==> src/rtl/cpu_ctrl_pkg.sv <==
// Shared state encoding for the CPU run/halt sequencer.
package cpu_ctrl_pkg;

  typedef enum logic [1:0] {
    ST_IDLE   = 2'd0,
    ST_RUN    = 2'd1,
    ST_DRAIN  = 2'd2,
    ST_HALTED = 2'd3
  } state_e;

endpackage

==> src/rtl/btn_edge.sv <==
// Rising-edge detector for one synchronous button level: one history flop.
module btn_edge (
  input  logic CLK,
  input  logic RSTN,
  input  logic btn_i,
  output logic rise_o
);

  logic btn_q;

  always_ff @(posedge CLK or negedge RSTN) begin
    if (!RSTN) btn_q <= 1'b0;
    else       btn_q <= btn_i;
  end

  assign rise_o = btn_i & ~btn_q;

endmodule

==> src/rtl/cpu_run_ctrl.sv <==
// Run/halt sequencer: button edges -> run enable, pipeline drain with timeout, cycle counter.
// Optional single-step path enabled by defining STEP_EN.
module cpu_run_ctrl
  import cpu_ctrl_pkg::*;
#(
  parameter int CNT_W     = 32,
  parameter int DRAIN_MAX = 16
) (
  input  logic             CLK,
  input  logic             RSTN,
  input  logic             start,
  input  logic             stop,
  input  logic             step,
  input  logic             halt_req,
  input  logic             pipe_empty,
  output logic             run_en,
  output logic             flush,
  output logic [1:0]       state,
  output logic [CNT_W-1:0] cycle_cnt,
  output logic             halted_by_insn,
  output logic             err
);

  localparam int             DW         = (DRAIN_MAX > 1) ? $clog2(DRAIN_MAX) : 1;
  localparam logic [DW-1:0]  DRAIN_LAST = DW'(DRAIN_MAX - 1);

  logic rise_start, rise_stop, rise_step;
  logic step_go, step_mode_q;
  logic timeout;

  state_e           state_q,   state_d;
  logic [DW-1:0]    drain_q,   drain_d;
  logic [CNT_W-1:0] cnt_q,     cnt_d;
  logic             hbi_q,     hbi_d;
  logic             err_q,     err_d;
  logic             run_en_q,  run_en_d;
  logic             flush_q,   flush_d;

  btn_edge u_start (.CLK(CLK), .RSTN(RSTN), .btn_i(start), .rise_o(rise_start));
  btn_edge u_stop  (.CLK(CLK), .RSTN(RSTN), .btn_i(stop),  .rise_o(rise_stop));
  btn_edge u_step  (.CLK(CLK), .RSTN(RSTN), .btn_i(step),  .rise_o(rise_step));

`ifdef STEP_EN
  // A step runs exactly one RUN cycle; the flag forces the following RUN cycle into DRAIN.
  assign step_go = rise_step & ~rise_start & ~rise_stop;

  always_ff @(posedge CLK or negedge RSTN) begin
    if (!RSTN) step_mode_q <= 1'b0;
    else       step_mode_q <= step_go && (state_q == ST_IDLE || state_q == ST_HALTED);
  end
`else
  assign step_go     = 1'b0;
  assign step_mode_q = 1'b0;
  wire   unused_step = rise_step;
`endif

  always_ff @(posedge CLK or negedge RSTN) begin
    if (!RSTN) begin
      state_q  <= ST_IDLE;
      drain_q  <= '0;
      cnt_q    <= '0;
      hbi_q    <= 1'b0;
      err_q    <= 1'b0;
      run_en_q <= 1'b0;
      flush_q  <= 1'b0;
    end else begin
      // NOTE: non-blocking assignments so every flop samples pre-edge values in parallel.
      state_q  <= state_d;
      drain_q  <= drain_d;
      cnt_q    <= cnt_d;
      hbi_q    <= hbi_d;
      err_q    <= err_d;
      run_en_q <= run_en_d;
      flush_q  <= flush_d;
    end
  end

  always_comb begin
    // NOTE: default every variable first so no path leaves one unassigned (no latch).
    state_d = state_q;
    drain_d = drain_q;
    cnt_d   = cnt_q;
    hbi_d   = hbi_q;
    err_d   = err_q;
    timeout = 1'b0;

    if ((state_q == ST_RUN || state_q == ST_DRAIN) && cnt_q != '1)
      cnt_d = cnt_q + CNT_W'(1);

    case (state_q)
      ST_IDLE, ST_HALTED: begin
        // A simultaneous stop edge cancels start and step.
        if (rise_start && !rise_stop) begin
          state_d = ST_RUN;
          if (state_q == ST_IDLE) cnt_d = '0;
        end else if (step_go) begin
          state_d = ST_RUN;
        end
      end
      ST_RUN: begin
        if (halt_req) begin
          state_d = ST_DRAIN;
          drain_d = '0;
          hbi_d   = 1'b1;
        end else if (rise_stop || step_mode_q) begin
          state_d = ST_DRAIN;
          drain_d = '0;
          hbi_d   = 1'b0;
        end
      end
      ST_DRAIN: begin
        if (pipe_empty) begin
          state_d = ST_HALTED;
        end else if (drain_q == DRAIN_LAST) begin
          state_d = ST_HALTED;
          timeout = 1'b1;
          err_d   = 1'b1;
        end else begin
          drain_d = drain_q + DW'(1);
        end
      end
      default: state_d = ST_IDLE;
    endcase
  end

  always_comb begin
    run_en_d = (state_d == ST_RUN);
    flush_d  = timeout;
  end

  assign run_en         = run_en_q;
  assign flush          = flush_q;
  assign state          = state_q;
  assign cycle_cnt      = cnt_q;
  assign halted_by_insn = hbi_q;
  assign err            = err_q;

endmodule

==> config.mk <==
export PLATFORM = ihp-sg13g2
export DESIGN_NAME = cpu_run_ctrl
export DESIGN_NICKNAME = d
export VERILOG_FILES = /design/src/rtl/cpu_ctrl_pkg.sv /design/src/rtl/btn_edge.sv /design/src/rtl/cpu_run_ctrl.sv
export SDC_FILE = /design/constraint.sdc
export NUM_CORES = 1
export LEC_CHECK = 0
export ABC_CLOCK_PERIOD_IN_PS = 1240
export BUFFER_PORTS_ARGS = -buffer_cell sg13g2_buf_1
export CAP_MARGIN = 10
export CORE_ASPECT_RATIO = 1.5
export CORE_MARGIN = 30
export CORE_UTILIZATION = 44
export CTS_BUF_LIST = sg13g2_buf_8
export DETAILED_ROUTE_END_ITERATION = 12
export PLACE_DENSITY_LB_ADDON = 0.12
export SLEW_MARGIN = 30
export SYNTH_ARGS = -nofsm -noshare
export SYNTH_HDL_FRONTEND = slang
export SYNTH_SLANG_ARGS = --single-unit
==> constraint.sdc <==
create_clock -name CLK -period 1.24 [get_ports CLK]
set_input_delay 0.186 -clock CLK [delete_from_list [all_inputs] [get_ports CLK]]
set_output_delay 0.186 -clock CLK [all_outputs]
set_load 0.005 [all_outputs]
==> reports/qor.yml, run 1 <==
area_growth_pct: 27.9
r2r-start: "cycle_cnt[4]"
setup_viol: 0
startpoint_type: "flip-flop"
hold_path.class: "in2reg"
grt_antenna_before_repair: 0
grt_pass1_vias: 2173
num_vias: 2141
ff2ff_setup_slack_ns: 0.001
syn_area_per_cell_um2: 16.6
syn_inst: 250
tap_cells: 0
ioPinCount: 45
grt_overflow: 0
htreeDepth: 3
cts_tree: "done"
peakVddDrop_mv: 12.4
via_per_inst: 5.79
root_buffer: "buf_8"
grt_most_used_layer: "Metal2"
clock.fmax_ghz: 0.807
routed_wl_um: 8600
drt_iter0_markers: 84
finalWeightedCongestion: 0.509
reg2reg_depth: 6
synth.area.top_cells: "dfrbpq_1 (52%), a21oi_1 (6.3%), o21ai_1 (5.7%), or3_1 (5.5%), nor2_1 (3.3%)"
fin_skew_ns: 0.00351
synth_top_area_frac: 0.519
yosysSeqAreaShare: 0.519
cts.clk_slew.worst_paths_ns: 0.03
crit_path_end_kind: "flip-flop"
finalCriticalPeriod_ns: 1.24
metal3_length_um: 3550
die_x_um: 139
grt_pass1_wl_um: 13400
grtUsagemetal3: 0.0677
hpwl_um: 6700
hold_violations: 0
synth_nets: 257
start_util: 0.450
reg2reg_to: "cycle_cnt[30]"
syn-cell-area_mm2: 0.00415
relSlewSlack: 0.917
hold_buffers: 0
synth_ff_type: "dfrbpq_1"
port_buffers: 43
die_height_um: 179
diodes: 0
drv_fanout: 0
holdPathEnd: "u_start.btn_q"
metal2_length_um: 4940
cts_buffers: 9
required_ns: 1.30
gr-usage-all-layers: 0.0483
yosys_warnings: 1
arrival_ns: 1.30
grt_max_degree: 9
ys_ff_latch: 44
yosysMostFrequentCell: "dfrbpq_1"
worstHoldPathCells: 1
final_util: 0.576
clk_latency_ns: 0.17
synthTopCellsByCount: "dfrbpq_1 (44), a21oi_1 (29), o21ai_1 (26), nor2_1 (19), or3_1 (18)"
tightest_slew_ns: 0.207
total_power_uw: 5430
p_leak_uw: 0.261
rsz0062_at_grt: "yes"
die-area_mm2: 0.0249
synth.distinct_cells: 29
wl_per_cell_um: 23.3
fin_nets: 372
drcViolationCount: 0
synth_top_area_cell: "dfrbpq_1"
core_mm2: 0.00922
slew_violations: 0
drt.antenna.violating_nets: 0
row_count: 31
cts_buffer_depth: 2
route.metal4.wl_um: 108
pwr_density_cell_mw_per_mm2: 1020
critical_path_peak_fanout: 6
firstDrtPassIters: 4
post-route-period-util: 0.999
min-delay-start: "start"
grtUsagemetal4: 0
drive_above_1_share: 0.122
cts.sinks: 44
metal2_usage: 0.134
status: "finished, final reports clean"
max_cap_viol_count: 0
crit_type: "reg2reg"
==> critical path, stage by stage (launching register included) <==
cell	delay, ns
dfrbpq_1	0.18
nand4_1	0.19
nor3_2	0.16
nand3_1	0.13
buf_4	0.12
nor4_2	0.15
mux2_1	0.19
==> area by class of cell <==
class | count | area [µm²]
inverters | 8 | 43.5
clock inverters | 7 | 38.1
flip-flops and latches | 44 | 2180
multi-input cells | 186 | 1890
clock buffers | 9 | 212
repair buffers | 116 | 949
fillers | 561 | 3910
==> cells in the final DEF (no fill, tap or decap), drive strengths merged, types with 6 or more instances in the layout <==
master | synthesis | layout
nand2 | 16 | 16
nand4 | 11 | 11
or3 | 18 | 18
a21oi | 30 | 30
nand2b | 6 | 6
and4 | 7 | 7
buf | 12 | 125
dfrbpq | 44 | 44
nor3 | 10 | 10
inv | 8 | 15
nor2b | 7 | 7
nand3 | 10 | 10
o21ai | 26 | 26
nor2 | 19 | 19
==> stage by stage <==
step           setup slack, ns  hold WS, ns  instance area [µm²]   TNS, ns  std cells
3_5_place_dp          -0.00314        0.283                 4920  -0.00660        340
6_report               0.00129        0.107                 5310         0        370
5_1_grt                -0.0699       0.0976                 5310    -0.990        370
2_1_floorplan          0.00319        0.218                 4200         0        250
4_1_cts               0.000573       0.0965                 5190         0        358
3_3_place_gp           -0.0199        0.281                 4920    -0.123        340
==> registers in the layout (all words and copies together) (netlist names) <==
| register | count |
|---|---|
| cycle_cnt | 32 |
| drain_q | 4 |
| state | 2 |
| err | 1 |
| flush | 1 |
| halted_by_insn | 1 |
| run_en | 1 |
| u_start.btn_q | 1 |
| u_stop.btn_q | 1 |
==> cell families after synthesis <==
kind of cell           Yosys count  synth area share
XOR/XNOR                         6            0.0210
AO/OA/AOI/OAI                   59             0.134
buffers and inverters           20            0.0349
AND/OR/NAND/NOR                119             0.283
multiplexers                     2           0.00873
flip-flops                      44             0.519
==> how the worst max path moves through the flow <==
stage / start / endpoint / slack, ns
after floorplan: cycle_cnt[30] / cycle_cnt[16] / 0.003
after global placement: cycle_cnt[15] / cycle_cnt[9] / -0.02
after detailed placement: cycle_cnt[15] / cycle_cnt[23] / -0.003
after CTS: cycle_cnt[14] / cycle_cnt[28] / 0.0006
after global routing: cycle_cnt[28] / cycle_cnt[0] / -0.07
final: cycle_cnt[4] / cycle_cnt[30] / 0.001
==> where the power goes <==
part | internal, µW | total [µW] | switching, µW
clock | 550 | 922 | 372
sequential | 2760 | 2960 | 198
combinational | 664 | 1550 | 884
total | 3970 | 5430 | 1450
==> what timing repair did <==
action | 4_1_cts | 5_1_grt
pin swaps | 2 | 18
resized for setup | 2 | 10
setup buffers | 2 | 12
endpoints found under the setup margin | 16 | 23
cloned | 0 | 0
==> layer usage <==
metal,part of all wire,vias up
Metal5,0,-
Metal4,0.013,0
Metal3,0.41,20
Metal2,0.57,955
Metal1,-,1166
(Power assumes the default switching activity.)
==> run 2, diff against run 1 <==
Settings changed: CAP_MARGIN 10 to 40, CORE_UTILIZATION 44 to 30.
==> reports/qor.yml, run 2 (same netlist as run 1, synthesis figures left out) <==
die_height_um: 204  # was 179 µm
root_buffer: "buf_8"  # unchanged
cts_buffers: 9  # unchanged
setup_ws_ns: 0.0221  # was 0.00129 ns
setup_viol: 0  # unchanged
die-area_mm2: 0.0319  # was 0.0249 mm²
cts_tree: "done"  # unchanged
critical_path_peak_fanout: 8  # was 6
wl_per_cell_um: 25.2  # was 23.3 µm
p_switching_uw: 1500  # was 1450 µW
final_area_mm2: 0.00545  # was 0.00531 mm²
metal2_length_um: 5540  # was 4940 µm
peakVddDrop_mv: 7.55  # was 12.4 mV
row_count: 38  # was 31
total_power_uw: 5480  # was 5430 µW
post-route-period-util: 0.982  # was 0.999
multiInputGateArea_mm2: 0.00193  # was 0.00189 mm²
cts.clk_slew.worst_paths_ns: 0.03  # about the same
layout_common_cells: "buf_1 (95), dfrbpq_1 (32), o21ai_1 (26)"  # was buf_1 (101), dfrbpq_1 (31), a21oi_1 (29)
htreeDepth: 3  # unchanged
combinationalPowerShare: 0.285  # about the same
drt.antenna.violating_nets: 0  # unchanged
metal3_length_um: 3690  # was 3550 µm
cts_buffer_depth: 2  # unchanged
diodes: 0  # unchanged
grt_antenna_before_repair: 0  # unchanged
grt_pass1_wl_um: 14200  # was 13400 µm
startpoint_type: "flip-flop"  # unchanged
drv_fanout: 0  # unchanged
largest_reg_flops: 32  # unchanged
hold_buffers: 0  # unchanged
arrival_ns: 1.28  # was 1.30 ns
worstHoldPathCells: 1  # unchanged
p_int_uw: 3980  # was 3970 µW
area_growth_pct: 31.0  # was 27.9%
fin_nets: 372  # unchanged
rsz0062_at_grt: "yes"  # unchanged
seqPwrFrac: 0.543  # was 0.545
core_mm2: 0.0137  # was 0.00922 mm²
max_cap_viol_count: 0  # unchanged
slew_violations: 0  # unchanged
firstDrtPassIters: 4  # unchanged
routed_wl_um: 9320  # was 8600 µm
die_x_um: 156  # was 139 µm
tightest_slew_ns: 0.246  # was 0.207 ns
crit_type: "reg2reg"  # unchanged
drcViolationCount: 0  # unchanged
num_vias: 2135  # was 2141
ff_latch_area_mm2: 0.00218  # about the same
required_ns: 1.30  # about the same
num-fill-cells: 897  # was 561
ioPinCount: 45  # unchanged
crit_path_end_kind: "flip-flop"  # unchanged
grt_pass1_vias: 2134  # was 2173
final_common_cell: "buf_1"  # unchanged
route.metal4.wl_um: 81  # was 108 µm
cts.sinks: 44  # unchanged
p_leak_uw: 0.539  # was 0.261 µW
final_util: 0.397  # was 0.576
fin_skew_ns: 0.00329  # was 0.00351 ns
start_util: 0.303  # was 0.450
dp_slack_ns: -0.00273  # was -0.00314 ns
status: "finished, final reports clean"  # unchanged
pwr_density_cell_mw_per_mm2: 1010  # was 1020 mW/mm²
switching_share: 0.274  # was 0.268
clock.fmax_ghz: 0.821  # was 0.807 GHz
port_buffers: 43  # unchanged
hold_violations: 0  # unchanged
finalWeightedCongestion: 0.515  # was 0.509
relSlewSlack: 0.902  # was 0.917
reg2reg_depth: 6  # unchanged
hpwl_um: 7370  # was 6700 µm
tap_cells: 0  # unchanged
drive_above_1_share: 0.157  # was 0.122
grt_overflow: 0  # unchanged
drt_iter0_markers: 50  # was 84
grt_max_degree: 9  # unchanged
via_per_inst: 5.77  # was 5.79
gr-usage-all-layers: 0.0408  # was 0.0483
clk_latency_ns: 0.18  # was 0.17 ns
hold_path.class: "in2reg"  # unchanged
clkPwrFrac: 0.173  # was 0.170
finalCriticalPeriod_ns: 1.22  # was 1.24 ns
dpl-instance-area_mm2: 0.00503  # was 0.00492 mm²
[run 2: changes by cell type in the layout (fill, tap and decap cells not counted), moves of 2 or more]
cell,before,now
buf_8,13,20
a21oi_1,29,23
a21oi_2,1,7
buf_1,101,95
buf_4,4,1
buf_2,7,9
[run 2: area by class of cell]
| type | count | area share |
|---|---|---|
| inverter | 8 | 0.00800 |
| clock buffer | 9 | 0.0390 |
| timing repair buffer | 116 | 0.192 |
| multi-input combinational | 186 | 0.354 |
| sequential | 44 | 0.400 |
| clock inverter | 7 | 0.00700 |
[run 2: stage by stage]
stage | setup TNS (ns) | hold WS (ns) | cells
after floorplan | 0 | 0.218 | 250
after global placement | -0.00322 | 0.285 | 350
after detailed placement | -0.00273 | 0.282 | 350
after CTS | 0 | 0.0880 | 366
after global routing | -1.17 | 0.0910 | 370
final | 0 | 0.0983 | 370
[run 2: per-layer routing]
| metal | vias to the layer above | part of all wire | GRT usage |
|---|---|---|---|
| Metal4 | 0 | 0.0087 | 0 |
| Metal2 | 935 | 0.59 | 0.109 |
| Metal5 | - | 0 | 0 |
| Metal1 | 1175 | - | - |
| Metal3 | 25 | 0.40 | 0.0595 |
[run 2: repair_timing]
item / in CTS / in global routing
endpoints found under the hold margin: 0 / 0
setup buffers: 0 / 4
cloned: 0 / 0
pin swaps: 1 / 22
setup endpoints to repair: 4 / 28
gates resized for setup: 1 / 23
[run 2: path summary, 6_finish.rpt]
path / start / end / slack (ns)
min in group asynchronous: RSTN / cycle_cnt[9] / 0.38
setup reg to reg: cycle_cnt[8] / cycle_cnt[30] / 0.02
setup / recovery: cycle_cnt[8] / cycle_cnt[30] / 0.02
hold / removal: start / u_start.btn_q / 0.1
hold reg to reg: halted_by_insn / halted_by_insn / 0.30
max in group asynchronous: RSTN / cycle_cnt[13] / 0.58
[run 2: worst max-delay path, stage by stage (launching register included)]
cell	delay (ns)
dfrbpq_2	0.18
and4_2	0.20
and4_1	0.19
nand3_1	0.11
buf_8	0.12
nor4_2	0.10
mux2_1	0.19
[run 2: power by group through the flow]
| stage | clock network [µW] | logic (µW) | registers, µW |
|---|---|---|---|
| CTS | 972 | 1580 | 2980 |
| detailed placement | 0 | 1570 | 3000 |
| floorplan | 0 | 627 | 3110 |
| global route | 1030 | 1800 | 3020 |
| finish | 946 | 1560 | 2970 |
| global placement | 0 | 1550 | 2990 |
==> run 3, diff against run 2 <==
Settings changed: CELL_PAD_IN_SITES_DETAIL_PLACEMENT from default to 1, CELL_PAD_IN_SITES_GLOBAL_PLACEMENT from default to 1.
==> reports/qor.yml, run 3 (same netlist as run 1, synthesis figures left out) <==
largest_reg_flops: 32  # unchanged
start_util: 0.303  # unchanged
drv_fanout: 0  # unchanged
tap_cells: 0  # unchanged
p_leak_uw: 0.514  # was 0.539 µW
seqPwrFrac: 0.548  # was 0.543
finalCriticalPeriod_ns: 1.22  # about the same
die_height_um: 204  # unchanged
crit_type: "reg2reg"  # unchanged
grtUsagemetal3: 0.0650  # was 0.0595
fin_nets: 371  # was 372
ioPinCount: 45  # unchanged
holdPathEnd: "u_start.btn_q"  # unchanged
status: "finished, final reports clean"  # unchanged
clk_latency_ns: 0.17  # was 0.18 ns
p_int_uw: 3960  # was 3980 µW
reg2reg_depth: 6  # unchanged
peakVddDrop_mv: 5.10  # was 7.55 mV
slew_violations: 0  # unchanged
critPathSlowestCell: "and4_1"  # was and4_2
tightest_slew_ns: 0.284  # was 0.246 ns
rsz0062_at_grt: "yes"  # unchanged
ff2ff_setup_slack_ns: 0.02  # about the same
combinationalPowerShare: 0.279  # was 0.285
cts_buffers: 9  # unchanged
drt.antenna.violating_nets: 0  # unchanged
gr-usage-all-layers: 0.0422  # was 0.0408
cts_tree: "done"  # unchanged
wl_per_cell_um: 26.2  # was 25.2 µm
pwr_density_cell_mw_per_mm2: 1020  # was 1010 mW/mm²
critical_path_peak_fanout: 7  # was 8
clock.fmax_ghz: 0.822  # was 0.821 GHz
clkPwrFrac: 0.173  # about the same
p_switching_uw: 1490  # was 1500 µW
arrival_ns: 1.27  # was 1.28 ns
hold_slack_ns: 0.106  # was 0.0983 ns
relSlewSlack: 0.887  # was 0.902
metal2_usage: 0.108  # was 0.109
via_per_inst: 5.70  # was 5.77
final_util: 0.391  # was 0.397
hpwl_um: 7690  # was 7370 µm
hold_buffers: 0  # unchanged
reg2reg_to: "cycle_cnt[30]"  # unchanged
crit_path_end_kind: "flip-flop"  # unchanged
drt_iter0_markers: 98  # was 50
post-route-period-util: 0.982  # about the same
core_mm2: 0.0137  # unchanged
switching_share: 0.274  # about the same
min-delay-start: "start"  # unchanged
layout_common_cells: "buf_1 (98), dfrbpq_1 (32), o21ai_1 (26), a21oi_1 (26), nor2_1 (19)"  # was buf_1 (95), dfrbpq_1 (32), o21ai_1 (26)
hold_violations: 0  # unchanged
port_buffers: 43  # unchanged
crit_path_cell_trace: "and4_1 > and4_1 > nand3_1 > buf_4 > nor4_2 > mux2_1"  # was and4_2 > and4_1 > nand3_1 > buf_8 > nor4_2 > mux2_1
area_growth_pct: 29.2  # was 31.0%
grt_antenna_before_repair: 0  # unchanged
diodes: 0  # unchanged
final_common_cell: "buf_1"  # unchanged
root_buffer: "buf_8"  # unchanged
drcViolationCount: 0  # unchanged
fin_skew_ns: 0.00562  # was 0.00329 ns
firstDrtPassIters: 4  # unchanged
num_vias: 2099  # was 2135
hold_path.class: "in2reg"  # unchanged
grt_max_degree: 9  # unchanged
grtUsagemetal4: 0  # unchanged
cpPeakStageDelay_ns: 0.20  # about the same
cts.clk_slew.worst_paths_ns: 0.03  # about the same
max_cap_viol_count: 0  # unchanged
row_count: 38  # unchanged
htreeDepth: 3  # unchanged
grt_pass1_wl_um: 15000  # was 14200 µm
worst_path_most_repeated_cell: "and4_1"
cts.sinks: 44  # unchanged
grt_pass1_vias: 2227  # was 2134
startpoint_type: "flip-flop"  # unchanged
die_x_um: 156  # unchanged
cts_buffer_depth: 2  # unchanged
routed_wl_um: 9650  # was 9320 µm
finalWeightedCongestion: 0.482  # was 0.515
setup_viol: 0  # unchanged
die-area_mm2: 0.0319  # unchanged
grt_overflow: 0  # unchanged
worstHoldPathCells: 1  # unchanged
r2r-start: "cycle_cnt[12]"  # was cycle_cnt[8]
grt_most_used_layer: "Metal2"  # unchanged
drive_above_1_share: 0.133  # was 0.157
required_ns: 1.30  # about the same
## run 3: cell count changes in the layout (fill, tap and decap cells not counted), moves of 3 or more
| cell | delta |
|---|---|
| buf_8 | -4 |
| a21oi_1 | +3 |
| a21oi_2 | -3 |
| buf_1 | +3 |
## run 3: power groups by stage
stage / logic [µW] / clock network, µW / registers, µW
floorplan: 627 / 0 / 3110
global placement: 1500 / 0 / 3010
detailed placement: 1530 / 0 / 3020
CTS: 1560 / 974 / 3000
global route: 1770 / 1020 / 3040
finish: 1520 / 944 / 2990
## run 3: critical path, delay by kind of cell, from the launching register on
family	cells	cell delay, ns
mux	1	0.19
flops	1	0.19
buf+inv	1	0.12
simple gates	4	0.60
## run 3: layout make-up
type                    count  area [µm²]
clock inverters             6        32.7
clock buffers               9         212
repair buffers            115        1010
multi-input cells         186        1890
inverters                   8        43.5
fillers                  1007        8350
flip-flops and latches     44        2180
## run 3: worst max-delay path by stage
stage | depth (start not counted) | slack [ns] | startpoint | endpoint
floorplan | 6 | 0.003 | cycle_cnt[30] | cycle_cnt[16]
global placement | 7 | -0.03 | cycle_cnt[9] | cycle_cnt[7]
detailed placement | 7 | -0.04 | cycle_cnt[9] | cycle_cnt[16]
CTS | 7 | 0.002 | cycle_cnt[8] | cycle_cnt[24]
global route | 6 | -0.07 | cycle_cnt[12] | cycle_cnt[30]
finish | 6 | 0.02 | cycle_cnt[12] | cycle_cnt[30]
## run 3: through the flow
step | cells | setup WS, ns | cell area [µm²] | TNS, ns | power, µW
6_report | 368 | 0.0229 | 5370 | 0 | 5450
5_1_grt | 368 | -0.0694 | 5370 | -1.07 | 5840
4_1_cts | 360 | 0.00210 | 5260 | 0 | 5530
3_5_place_dp | 342 | -0.0418 | 4990 | -0.283 | 4560
3_3_place_gp | 342 | -0.0292 | 4990 | -0.172 | 4510
2_1_floorplan | 250 | 0.00319 | 4200 | 0 | 3730
## run 3: repair_timing
| action | 4_1_cts | 5_1_grt |
|---|---|---|
| endpoints found under the setup margin | 15 | 23 |
| gates cloned | 0 | 0 |
| resized for setup | 0 | 11 |
| pin swaps | 4 | 17 |
| setup buffers | 3 | 9 |
| endpoints found under the hold margin | 0 | 0 |
## run 3: routing by layer
metal / vias up / wire length [µm]
Metal5: - / 0
Metal4: 0 / 36
Metal3: 10 / 4030
Metal2: 920 / 5590
Metal1: 1169 / -
